$ cat src/rtl/ttfir_decimator.sv
// Integrate-and-dump decimator for the ttfir FIR output: sums R samples, scales, saturates.
// Define TTFIR_DEC_ROUND_EN for round-half-up scaling instead of floor truncation.
module ttfir_decimator #(
  parameter int BW_in  = 8,
  parameter int BW_out = 8,
  parameter int LOG2_R = 2,
  parameter int SHIFT  = 1
) (
  input  logic                     clk,
  input  logic                     rst,
  input  logic signed [BW_in-1:0]  x_in,
  input  logic                     x_valid,
  input  logic                     dec_sync,
  input  logic                     sat_clr,
  output logic signed [BW_out-1:0] y_dec,
  output logic                     y_valid,
  output logic                     sat_flag,
  output logic [LOG2_R-1:0]        phase
);

  localparam int ACC_W = BW_in + LOG2_R;
  localparam int EXT_W = ACC_W + 1;
  localparam logic [LOG2_R-1:0] LAST_PH = '1;
  localparam int Y_MAX = (1 << (BW_out - 1)) - 1;
  localparam int Y_MIN = -(1 << (BW_out - 1));

  logic signed [ACC_W-1:0]  acc_q, acc_d;
  logic [LOG2_R-1:0]        phase_q, phase_d;
  logic signed [BW_out-1:0] y_q, y_d;
  logic                     y_valid_q, y_valid_d;
  logic                     sat_q, sat_d;

  logic signed [ACC_W-1:0]  base;
  logic signed [ACC_W-1:0]  sum;
  logic [LOG2_R-1:0]        phase_eff;
  logic                     dump;
  logic signed [EXT_W-1:0]  sum_w;
  logic signed [EXT_W-1:0]  scaled;
  logic                     clip_hi, clip_lo;
  logic signed [BW_out-1:0] y_sat;

  // A frame restart behaves as if the accumulator and phase were already zero.
  assign base      = dec_sync ? '0 : acc_q;
  assign phase_eff = dec_sync ? '0 : phase_q;
  assign sum       = base + {{LOG2_R{x_in[BW_in-1]}}, x_in};
  assign dump      = x_valid && (phase_eff == LAST_PH);
  assign sum_w     = {sum[ACC_W-1], sum};

`ifdef TTFIR_DEC_ROUND_EN
  generate
    if (SHIFT > 0) begin : g_round
      localparam logic [EXT_W-1:0] HALF = EXT_W'(1) << (SHIFT - 1);
      assign scaled = (sum_w + $signed(HALF)) >>> SHIFT;
    end else begin : g_trunc
      assign scaled = sum_w;
    end
  endgenerate
`else
  assign scaled = sum_w >>> SHIFT;
`endif

  assign clip_hi = scaled > Y_MAX;
  assign clip_lo = scaled < Y_MIN;
  assign y_sat   = clip_hi ? BW_out'(Y_MAX) :
                   clip_lo ? BW_out'(Y_MIN) : BW_out'(scaled);

  always_comb begin
    acc_d     = acc_q;
    phase_d   = phase_q;
    y_d       = y_q;
    y_valid_d = 1'b0;
    sat_d     = sat_q & ~sat_clr;
    if (x_valid) begin
      if (dump) begin
        acc_d     = '0;
        phase_d   = '0;
        y_d       = y_sat;
        y_valid_d = 1'b1;
        if (clip_hi || clip_lo) sat_d = 1'b1;
      end else begin
        acc_d   = sum;
        phase_d = phase_eff + LOG2_R'(1);
      end
    end else if (dec_sync) begin
      acc_d   = '0;
      phase_d = '0;
    end
  end

  always_ff @(posedge clk) begin
    if (rst) begin
      acc_q     <= '0;
      phase_q   <= '0;
      y_q       <= '0;
      y_valid_q <= 1'b0;
      sat_q     <= 1'b0;
    end else begin
      acc_q     <= acc_d;
      phase_q   <= phase_d;
      y_q       <= y_d;
      y_valid_q <= y_valid_d;
      sat_q     <= sat_d;
    end
  end

  assign y_dec    = y_q;
  assign y_valid  = y_valid_q;
  assign sat_flag = sat_q;
  assign phase    = phase_q;

endmodule

$ cat config.mk
export PLATFORM = ihp-sg13g2
export DESIGN_NAME = ttfir_decimator
export DESIGN_NICKNAME = d
export VERILOG_FILES = /design/src/rtl/ttfir_decimator.sv
export SDC_FILE = /design/constraint.sdc
export NUM_CORES = 1
export LEC_CHECK = 0
export ABC_CLOCK_PERIOD_IN_PS = 1540
export BUFFER_PORTS_ARGS = -buffer_cell sg13g2_buf_2
export CAP_MARGIN = 10
export CORE_ASPECT_RATIO = 0.9
export CORE_UTILIZATION = 52
export DETAILED_ROUTE_END_ITERATION = 10
export PLACE_DENSITY = 0.74
export SETUP_SLACK_MARGIN = 0.05
export SLEW_MARGIN = 20
export SYNTH_ARGS = -nofsm -noshare
export SYNTH_HDL_FRONTEND = slang
export SYNTH_SLANG_ARGS = --single-unit
$ cat constraint.sdc
create_clock -name clk -period 1.54 [get_ports clk]
set_input_delay 0.154 -clock clk [delete_from_list [all_inputs] [get_ports clk]]
set_output_delay 0.154 -clock clk [all_outputs]
set_load 0.02 [all_outputs]
# Word-level counts from Yosys, hierarchy flattened

Cells that the tools add are included.

Flip-flop bits (word level): 22
Input bits: 13
Output and inout port bits: 12
Word-level logic and storage cells: 29

Add/subtract/negate cells: 2
Order comparisons: 2
Eq/ne operators: 1
Mux-type cells: 12
Bitwise gates (word level): 3
Reduce and logical (&&, ||, !) cells: 4

Operators with widths:

| cell                                                | number |
|---|---|
| two-way mux 10 bit                                  | 3 |
| two-way mux 8 bit                                   | 2 |
| adder 10 bit                                        | 1 |
| > comparator 9 x 8 -> 1 bit (second input constant) | 1 |
| < comparator 9 x 8 -> 1 bit (second input constant) | 1 |
| two-way mux 2 bit                                   | 3 |
| two-way mux 1 bit                                   | 4 |
| adder 2 x 1 -> 2 bit (second input constant)        | 1 |
| equality test 2 bit (second input constant)         | 1 |
| inverter 1 bit                                      | 2 |
| AND reduction 2 bit                                 | 1 |
| OR reduction 2 bit                                  | 1 |
| bitwise AND 1 bit                                   | 1 |
| logical AND 1 bit                                   | 1 |
| logical OR 1 bit                                    | 1 |

# Longest topological paths before layout

Gate-level depths: netlist (run 1).

Depth in word-level cells: 7
Depth in mapped cells: 12
Gate-level depth less buffers: 8

# Least setup slack after synthesis (run 1)

OpenSTA, ideal clock, no wires.

Kind: reg2reg
From: register acc_q[2]
To: register y_q[7] (netlist: y_dec[7])
Setup time: 0.125 ns
Data arrival time: 1.382 ns
Required time: 1.415 ns
Path slack: 0.033 ns
Cell stages (with the launch flop): 12
Buffers on the path: 3
Period minus slack after synthesis: 1.507 ns
Path through: dfrbpq_1 -> nor2_1 -> or3_1 -> o21ai_1 -> nand3_1 -> buf_8 -> a221oi_1 -> a22oi_1 -> buf_4 -> buf_16 -> o21ai_1 -> nor2b_1

Longest elaborated chain between the ends: 5
Elaborated cells between the ends (all ways): 6
Classes of those cells: add/sub (1); order compare (2); mux (3)

Ends and longest elaborated chain:

| element                     | RTL line | RTL |
|---|---|---|
| start: declaration          | 27       | `logic signed [ACC_W-1:0] acc_q, acc_d;` |
| start signal: assignment    | 92       | `acc_q <= '0;` |
| start signal: assignment    | 98       | `acc_q <= acc_d;` |
| two-way mux 10 bit (*)      | -        |  |
| adder 10 bit (*)            | 45       | `assign sum = base + {{LOG2_R{x_in[BW_in-1]}}, x_in};` |
| < comparator 9 x 8 -> 1 bit | 63       | `assign clip_lo = scaled < Y_MIN;` |
| two-way mux 8 bit           | 65       | `clip_lo ? BW_out'(Y_MIN) : BW_out'(scaled);` |
| two-way mux 8 bit (*)       | 64       | `assign y_sat = clip_hi ? BW_out'(Y_MAX) :` |
| end signal: assignment      | 100      | `y_q <= y_d;` |
| end: declaration            | 29       | `logic signed [BW_out-1:0] y_q, y_d;` |

Mark *: on every way between the ends. The rest lies on a longest branch, timed or not.
A chain may end at the register's enable or synchronous reset.

# Worst setup path in the final report (run 1)

From: register acc_q[0]
To: register y_q[6] (netlist: y_dec[6])

Same word-level chain as after synthesis.

==> results of run 1 <==
==> cell families after synthesis <==
logic type / synth area share, %
buf+inv: 8.59
flops: 37.5
compound gates: 24.8
other cells: 0.253
simple gates: 21.2
xor+xnor: 7.58
==> worst paths after layout <==
path / end / slack [ps] / from / cells after the start
worst min register to register: y_dec[5]$_SDFFE_PP0P_ / 310 / y_dec[5]$_SDFFE_PP0P_ / 2
worst min-delay path: phase[0]$_SDFF_PP0_ / 100 / rst / 2
worst max-delay path: y_dec[6]$_SDFFE_PP0P_ / -50 / acc_q[0]$_SDFF_PP0_ / 9
worst max register to register: y_dec[6]$_SDFFE_PP0P_ / -50 / acc_q[0]$_SDFF_PP0_ / 9
==> flip-flops by register name, indices dropped and copies added, names as in the netlist <==
signal,flops
acc_q,10
y_valid,1
sat_flag,1
phase,2
y_dec,8
==> metal layers <==
| layer | up-vias | GRT usage (%) | routed length [um] |
|---|---|---|---|
| Metal2 | 660 | 17.7 | 2960 |
| Metal5 | - | 0.0940 | 19 |
| Metal1 | 848 | - | - |
| Metal4 | 4 | 0.406 | 217 |
| Metal3 | 41 | 9.84 | 2210 |
==> cell type report <==
type / count / area, um^2 / share of cell area (%)
inverter: 14 / 76.2 / 2.18
timing repair buffer: 61 / 517 / 14.8
multi-input combinational: 150 / 1570 / 44.9
sequential: 22 / 1080 / 30.9
tie: 22 / 160 / 4.57
clock buffer: 6 / 79.8 / 2.28
clock inverter: 2 / 10.9 / 0.312
==> critical path, stage by stage, from the launching register on <==
cell,delay (ps)
dfrbpq_2,200
a21o_1,120
a221oi_1,100
o21ai_1,150
nand3_1,190
buf_2,150
a22oi_1,150
buf_2,160
a21oi_1,80
a221oi_1,150
==> power by group through the flow <==
stage / clock [W] / sequential, W / combinational (W)
floorplan: 0 / 0.000815 / 0.000138
global route: 0.000290 / 0.000805 / 0.000224
finish: 0.000261 / 0.000805 / 0.000199
detailed placement: 0 / 0.000814 / 0.000191
global placement: 0 / 0.000814 / 0.000188
CTS: 0.000269 / 0.000804 / 0.000196
==> placed cells by master (no fill, tap or decap), types with 7 or more instances in the layout <==
master | Yosys | routed
buf_1 | 5 | 32
buf_2 | 3 | 28
tiehi | 1 | 22
o21ai_1 | 20 | 20
dfrbpq_1 | 22 | 20
nor2_1 | 18 | 18
inv_1 | 14 | 16
nand2_1 | 14 | 14
a21oi_1 | 13 | 11
a22oi_1 | 11 | 11
a221oi_1 | 10 | 10
nor2b_1 | 9 | 9
xnor2_1 | 8 | 8
xor2_1 | 7 | 7
a21oi_2 | 5 | 7
==> what timing repair did <==
item / 4_1_cts / 5_1_grt
setup endpoints to repair: 9 / 13
resized for setup: 3 / 4
pin swaps: 6 / 8
setup buffers: 2 / 2
endpoints found under the hold margin: 0 / 0
==> metrics by stage <==
stage | hold slack (ps) | total power, W | instance area (um^2) | TNS [ps] | std cells
2_1_floorplan | 218 | 0.000953 | 3030 | 0 | 220
3_3_place_gp | 295 | 0.00100 | 3340 | -27.0 | 265
3_5_place_dp | 297 | 0.00100 | 3340 | -63.6 | 265
4_1_cts | 94.1 | 0.00127 | 3460 | 0 | 275
5_1_grt | 101 | 0.00132 | 3490 | -1420 | 277
6_report | 98.2 | 0.00126 | 3490 | -136 | 277
==> out/qor.txt, run 1 <==
run status: finished with violations
Pleak: 130 nW
Die Width: 113 um
Psw: 0.000255 W
drt drc: 0
Clk network pwr share: 20.6%
Synth area leaders: dfrbpq_1, o21ai_1, a221oi_1
worst path required time: 1580 ps
ys flop type: dfrbpq_1
fin nets: 289
wire per inst: 19.5 um
FF+latch count, synth: 22
top cell type's share of synthesized area: 37.5%
number of fillers in the final layout: 278
vias in the first global route: 1573
largest net degree at the start of global routing: 9
Worst setup SP type: register
first-pass GRT wire length: 9190 um
H-tree depth: 2
grt ovf: 0
# IOs: 25
combinational share of power: 15.8%
Yosys cell types: 30
GRT Overall Usage: 6.75%
count leader, synth: dfrbpq_1
Fmax: 0.630 GHz
Seq/Total Area, Yosys: 37.5%
Critical Path End Type: register
# diodes: 0
Synth Instances: 199
clk root buf: buf_4
post-layout util: 66.0%
Netlist Area Pre-Place: 2870 um^2
remaining antenna violation count: 0
Core Area: 5290 um^2
Clock Sinks: 22
max-fanout violation count: 0
max-capacitance violation count: 0
Rel. slew slack: 92.2%
kind of critical path: register to register
worst hold path class: input pin to register
initial antenna violation count: 0
share of layout cells above drive strength 1: 16.6%
worst-path fanout max: 6
Avg Vias per Cell: 5.61
Tapcells: 0
Clk Latency, worst-skew pair: 190 ps
top post-synthesis cells by count: dfrbpq_1, o21ai_1, nor2_1
Die Y: 106 um
Longest Clk Path Bufs: 2
post-synth top area cell: dfrbpq_1
setup violators final: 5
routed vias: 1553
Avg Synthesized Cell Area: 14.4 um^2
cell-internal power: 0.00101 W
Tightest Pin Transition: 195 ps
Seq pwr share: 63.6%
Fin. Hold Viols: 0
Fin Clk Skew: 5.75 ps
clock tree from TritonCTS: done
RePlAce Congestion: 0.511
unrepaired setup endpoints after global routing: yes
cts hold-fix bufs: 0
number of CTS-inserted buffers: 5
Starting Density: 54.3%
DR iter-0 viols: 103
Layout area overhead: 21.7%
Slew Limit Fails: 0
Synth warnings: 1
PortBufs: 24
Worst Path Arrival: 1630 ps
dpl ws: -37.2 ps
setup ws final: -47.5 ps
drt total wl: 5410 um
DP HPWL: 4300 um
standard-cell row count: 18
clock transition at the registers of the reported paths: 40 ps
Sw Share: 20.2%
Final period util: 103%
failing checks: setup timing
DRT Pass-1 Iters: 4
die area: 12000 um^2
Tmin final: 1590 ps
PD cells: 362 nW/um^2
maximum vdd ir drop: 3.06 mV
No activity file was read; power rests on OpenSTA's default activity.
==> run 2: changes to the inputs <==
ABC_CLOCK_PERIOD_IN_PS = 1850   (was 1540)
CORE_UTILIZATION = 60   (was 52)
CTS_CLUSTER_SIZE = 7   (was unset)
GPL_ROUTABILITY_DRIVEN = 0   (was unset)
PLACE_DENSITY = 0.81   (was 0.74)
clock period = 1.85 ns   (was 1.54 ns; I/O delays follow)
==> run 2 against run 1 <==
Net effect:
- the flow now finishes without violations
- sequential cell count did not move
- first-iteration DRC count grew 25%
- fmax decreased by 5.4%
- worst setup slack gained 220 ps
- power is 18% lower
- critical path depth unchanged
- critical endpoint is now y_dec[2]$_SDFFE_PP0P_
==> out/qor.txt, run 2 (same netlist as run 1, synthesis figures left out) <==
commonest non-fill, non-tap cells in the layout: buf_2, dfrbpq_1, tiehi (was buf_1, buf_2, tiehi)
drt drc: 0 (unchanged)
kind of critical path: register to register (unchanged)
Final period util: 90.7% (was 103%)
Clock Sinks: 22 (unchanged)
PD cells: 314 nW/um^2 (was 362 nW/um^2)
remaining antenna violation count: 0 (unchanged)
Fmax: 0.596 GHz (was 0.630 GHz)
Layout area overhead: 14.8% (was 21.7%)
number of fillers in the final layout: 207 (was 278)
Avg Vias per Cell: 6.30 (was 5.61)
DR iter-0 viols: 129 (was 103)
Worst Path Arrival: 1730 ps (was 1630 ps)
grt ovf: 0 (unchanged)
Top reg by flops: acc_q (unchanged)
run status: complete, no violations (was finished with violations)
worst-path fanout max: 8 (was 6)
Pleak: 82.4 nW (was 130 nW)
first-pass GRT wire length: 9060 um (was 9190 um)
worst path required time: 1900 ps (was 1580 ps)
Starting Density: 65.5% (was 54.3%)
Fin Clk Skew: 5.79 ps (was 5.75 ps)
DP HPWL: 4420 um (was 4300 um)
initial antenna violation count: 0 (unchanged)
commonest non-fill, non-tap cell in the layout: buf_2 (was buf_1)
Clk Latency, worst-skew pair: 200 ps (was 190 ps)
Power, Total: 0.00104 W (was 0.00126 W)
clock transition at the registers of the reported paths: 50 ps (was 40 ps)
number of flip-flops in the largest register: 10 (unchanged)
PortBufs: 24 (unchanged)
max-capacitance violation count: 0 (unchanged)
wire per inst: 21.7 um (was 19.5 um)
standard-cell row count: 16 (was 18)
Core Area: 4380 um^2 (was 5290 um^2)
share of layout cells above drive strength 1: 15.2% (was 16.6%)
total negative slack: 0 ps (was -136 ps)
GRT Overall Usage: 7.56% (was 6.75%)
maximum vdd ir drop: 2.47 mV (was 3.06 mV)
clock tree from TritonCTS: done (unchanged)
vias in the first global route: 1561 (was 1573)
Die Y: 101 um (was 106 um)
Die Width: 108 um (was 113 um)
unrepaired setup endpoints after global routing: no (was yes)
H-tree depth: 2 (unchanged)
Fin. Hold Viols: 0 (unchanged)
Tapcells: 0 (unchanged)
Tmin final: 1680 ps (was 1590 ps)
drt total wl: 5570 um (was 5410 um)
Rel. slew slack: 87.1% (was 92.2%)
largest net degree at the start of global routing: 9 (unchanged)
fin nets: 269 (was 289)
Tightest Pin Transition: 322 ps (was 195 ps)
worst hold path class: input pin to register (unchanged)
# IOs: 25 (unchanged)
routed vias: 1613 (was 1553)
clk root buf: buf_4 (unchanged)
Worst setup SP type: register (unchanged)
Critical Path End Type: register (unchanged)
setup violators final: 0 (was 5)
DRT Pass-1 Iters: 4 (unchanged)
number of CTS-inserted buffers: 5 (unchanged)
Longest Clk Path Bufs: 2 (unchanged)
die area: 10900 um^2 (was 12000 um^2)
# diodes: 0 (unchanged)
Slew Limit Fails: 0 (unchanged)
max-fanout violation count: 0 (unchanged)
## run 2: cell types whose count changed in the layout (fill, tap and decap cells not counted), sizes merged
cell | previous run | this run
buf | 67 | 46
## run 2: worst paths after layout
check / end / from / slack, ps / cells after the start
setup / recovery: y_dec[2]$_SDFFE_PP0P_ / acc_q[2]$_SDFF_PP0_ / 170 / 9
setup reg to reg: y_dec[2]$_SDFFE_PP0P_ / acc_q[2]$_SDFF_PP0_ / 170 / 9
hold reg to reg: y_dec[3]$_SDFFE_PP0P_ / y_dec[3]$_SDFFE_PP0P_ / 300 / 2
hold / removal: y_dec[3]$_SDFFE_PP0P_ / rst / 170 / 2
## run 2: critical path, cell delays in order (launching register included)
cell	delay, ps
dfrbpq_1	240
nor2_1	80
or3_1	170
o21ai_1	170
nand3_1	140
buf_2	150
a22oi_1	160
buf_2	190
o21ai_1	100
a221oi_1	130
## run 2: layout make-up
class	instances	area [um^2]	share of cell area [%]
Clock buffer	5	72.6	2.20
Clock inverter	2	10.9	0.330
Inverter	14	76.2	2.31
Multi-Input combinational cell	150	1550	47.1
Sequential cell	22	1080	32.7
Tie cell	22	160	4.84
Timing Repair Buffer	41	348	10.6
## run 2: what timing repair did
item                                    in CTS  in global routing
endpoints found under the setup margin       0                  8
hold buffers                                 0                  0
resized for setup                            0                  3
setup buffers                                0                  2
## run 2: stage by stage
step | cell area (um^2) | hold WS, ps | setup slack (ps) | cells | util (%)
finish | 3300 | 170 | 172 | 256 | 75.2
global route | 3300 | 172 | 52.2 | 256 | 75.2
CTS | 3270 | 167 | 116 | 254 | 74.5
detailed placement | 3180 | 293 | 107 | 247 | 72.6
global placement | 3180 | 294 | 187 | 247 | 72.6
floorplan | 3020 | 249 | 339 | 220 | -
## run 2: power breakdown
group	total (W)	internal, W	switching, W
Clock	0.000214	0.000103	0.000111
Sequential	0.000672	0.000661	0.0000111
Combinational	0.000150	0.0000585	0.0000917
Total	0.00104	0.000822	0.000214
## run 2: per-layer routing
layer	wire length (um)	track usage (%)	up-vias	part of all wire, %
Metal4	353	0.274	0	6.3
Metal5	0	0	-	0
Metal1	-	-	808	-
Metal3	2390	11.4	71	43
Metal2	2830	19.6	734	51
==> run 3: changes to the inputs <==
ABC_CLOCK_PERIOD_IN_PS = 1600   (was 1850)
CORE_UTILIZATION = 58   (was 60)
PLACE_DENSITY = 0.78   (was 0.81)
clock period = 1.6 ns   (was 1.85 ns; I/O delays follow)
==> run 3 against run 2 <==
Net effect:
- the run now ends with setup timing unresolved
- sequential cell count unchanged
- worst setup slack lost 300 ps
- critical path depth rose by 1
- non-clock buffer count rose by 26
- via count rose by 7.4%
- highest routed layer is now Metal5
==> out/qor.txt, run 3 (same netlist as run 1, synthesis figures left out) <==
clk root buf: buf_4 (unchanged)
critical path's slowest cell: nand3_1 (was dfrbpq_1)
setup violators final: 10 (was 0)
run status: finished with violations (was complete, no violations)
dpl cells: 260 (was 247)
# diodes: 0 (unchanged)
grt ovf: 0 (unchanged)
worst-path fanout max: 7 (was 8)
unrepaired setup endpoints after global routing: yes (was no)
# IOs: 25 (unchanged)
die area: 11100 um^2 (was 10900 um^2)
Tightest Pin Transition: 341 ps (was 322 ps)
number of CTS-inserted buffers: 5 (unchanged)
worst path required time: 1620 ps (was 1900 ps)
drt total wl: 6320 um (was 5570 um)
vias in the first global route: 1688 (was 1561)
Die Y: 102 um (was 101 um)
Worst setup SP type: register (unchanged)
Tmin final: 1730 ps (was 1680 ps)
Fin Clk Skew: 5.68 ps (was 5.79 ps)
commonest non-fill, non-tap cell in the layout: buf_1 (was buf_2)
Pleak: 94.8 nW (was 82.4 nW)
Starting Density: 60.9% (was 65.5%)
PD cells: 348 nW/um^2 (was 314 nW/um^2)
initial antenna violation count: 0 (unchanged)
cell-internal power: 0.000972 W (was 0.000822 W)
share of layout cells above drive strength 1: 15.6% (was 15.2%)
Critical Path End Type: register (unchanged)
Core Area: 4720 um^2 (was 4380 um^2)
r2r startpoint: acc_q[0]$_SDFF_PP0_ (was acc_q[2]$_SDFF_PP0_)
standard-cell row count: 17 (was 16)
Layout Cells excl Fill: 282 (was 256)
GRT Overall Usage: 8.10% (was 7.56%)
DRT Pass-1 Iters: 4 (unchanged)
total negative slack: -969 ps (was 0 ps)
Slew Limit Fails: 0 (unchanged)
clock transition at the registers of the reported paths: 50 ps (about the same)
Hold Crit Start: rst (unchanged)
combinational share of power: 17.0% (was 14.5%)
routed vias: 1733 (was 1613)
failing checks: setup timing
setup ws final: -133 ps (was 172 ps)
worst hold path class: input pin to register (unchanged)
largest net degree at the start of global routing: 9 (unchanged)
first-pass GRT wire length: 10100 um (was 9060 um)
Hold Slack: 143 ps (was 170 ps)
Top reg by flops: acc_q (unchanged)
H-tree depth: 2 (unchanged)
CP delay by family, top: compound AO/OA/AOI/OAI gates (unchanged)
Clk Latency, worst-skew pair: 190 ps (was 200 ps)
Longest Clk Path Bufs: 2 (unchanged)
Clk network pwr share: 20.2% (was 20.7%)
Largest stage delay, worst path: 250 ps (was 240 ps)
Worst Path Arrival: 1750 ps (was 1730 ps)
Clock Sinks: 22 (unchanged)
clock tree from TritonCTS: done (unchanged)
DP HPWL: 4570 um (was 4420 um)
fin nets: 295 (was 269)
commonest non-fill, non-tap cells in the layout: buf_1, buf_2, tiehi (was buf_2, dfrbpq_1, tiehi)
Fmax: 0.577 GHz (was 0.596 GHz)
Layout area overhead: 23.2% (was 14.8%)
number of flip-flops in the largest register: 10 (unchanged)
maximum vdd ir drop: 3.70 mV (was 2.47 mV)
wire per inst: 22.4 um (was 21.7 um)
remaining antenna violation count: 0 (unchanged)
Seq pwr share: 62.8% (was 64.8%)
DR iter-0 viols: 198 (was 129)
Avg Vias per Cell: 6.15 (was 6.30)
Tapcells: 0 (unchanged)
kind of critical path: register to register (unchanged)
Worst Path Buf+Inv: 3 (was 2)
max-capacitance violation count: 0 (unchanged)
Sw Share: 21.2% (was 20.6%)
Psw: 0.000261 W (was 0.000214 W)
Die Width: 109 um (was 108 um)
PortBufs: 24 (unchanged)
cts hold-fix bufs: 0 (unchanged)
CP Cell Sequence: a21o_1 -> a221oi_1 -> o21ai_1 -> nand3_1 -> buf_1 -> a22oi_1 -> buf_4 -> buf_1 -> a21oi_2 -> a221oi_1 (was nor2_1 -> or3_1 -> o21ai_1 -> nand3_1 -> buf_2 -> a22oi_1 -> buf_2 -> o21ai_1 -> a221oi_1)
drt drc: 0 (unchanged)
Fin. Hold Viols: 0 (unchanged)
Final period util: 108% (was 90.7%)
max-fanout violation count: 0 (unchanged)
Rel. slew slack: 86.4% (was 87.1%)
Setup crit start: acc_q[0]$_SDFF_PP0_ (was acc_q[2]$_SDFF_PP0_)
-- run 3: changes by cell type in the layout (fill, tap and decap cells not counted) --
cell	delta
buf_2	-1
buf_4	+1
nor3_2	+1
buf_1	+24
a21oi_1	-1
buf_8	+2
a21oi_2	+1
dfrbpq_1	-1
nor3_1	-1
dfrbpq_2	+1
-- run 3: path summary, 6_finish.rpt --
kind / endpoint / slack (ps) / cells after the start
min reg2reg: y_dec[1]$_SDFFE_PP0P_ / 310 / 2
min: acc_q[9]$_SDFF_PP0_ / 140 / 2
max: y_dec[4]$_SDFFE_PP0P_ / -130 / 10
max reg2reg: y_dec[4]$_SDFFE_PP0P_ / -130 / 10
-- run 3: layer usage --
layer,GRT usage [%],up-vias,wire length (um)
Metal5,0,-,1
Metal4,1.98,2,692
Metal3,11.2,106,2560
Metal2,20.7,765,3060
Metal1,-,860,-
-- run 3: power groups by stage --
stage / registers [W] / logic [W] / clock network [W]
2_1_floorplan: 0.000784 / 0.000133 / 0
3_3_place_gp: 0.000783 / 0.000176 / 0
3_5_place_dp: 0.000784 / 0.000184 / 0
4_1_cts: 0.000774 / 0.000195 / 0.000257
5_1_grt: 0.000775 / 0.000228 / 0.000278
6_report: 0.000775 / 0.000209 / 0.000249
-- run 3: stage by stage --
stage          power (W)  instance area [um^2]  util (%)  setup slack [ps]
4_1_cts          0.00123                  3500      74.2             -1.71
3_3_place_gp    0.000959                  3300      69.9              36.2
6_report         0.00123                  3540      75.0              -133
2_1_floorplan   0.000917                  3020         -              93.2
5_1_grt          0.00128                  3540      75.0              -260
3_5_place_dp    0.000968                  3300      69.9             -30.2
-- run 3: timing repair --
item                       4_1_cts  5_1_grt
hold endpoints to repair         0        0
pin swaps                        9       20
cloned                           0        0
setup buffers                   12        6
setup endpoints to repair       10       13
resized for setup                6        3
-- run 3: area by class of cell --
type / count / area [um^2]
clock buffers: 5 / 72.6
clock inverters: 2 / 10.9
fillers: 213 / 1180
inverters: 14 / 76.2
multi-input cells: 150 / 1560
flip-flops and latches: 22 / 1080
tie cells: 22 / 160
repair buffers: 67 / 575
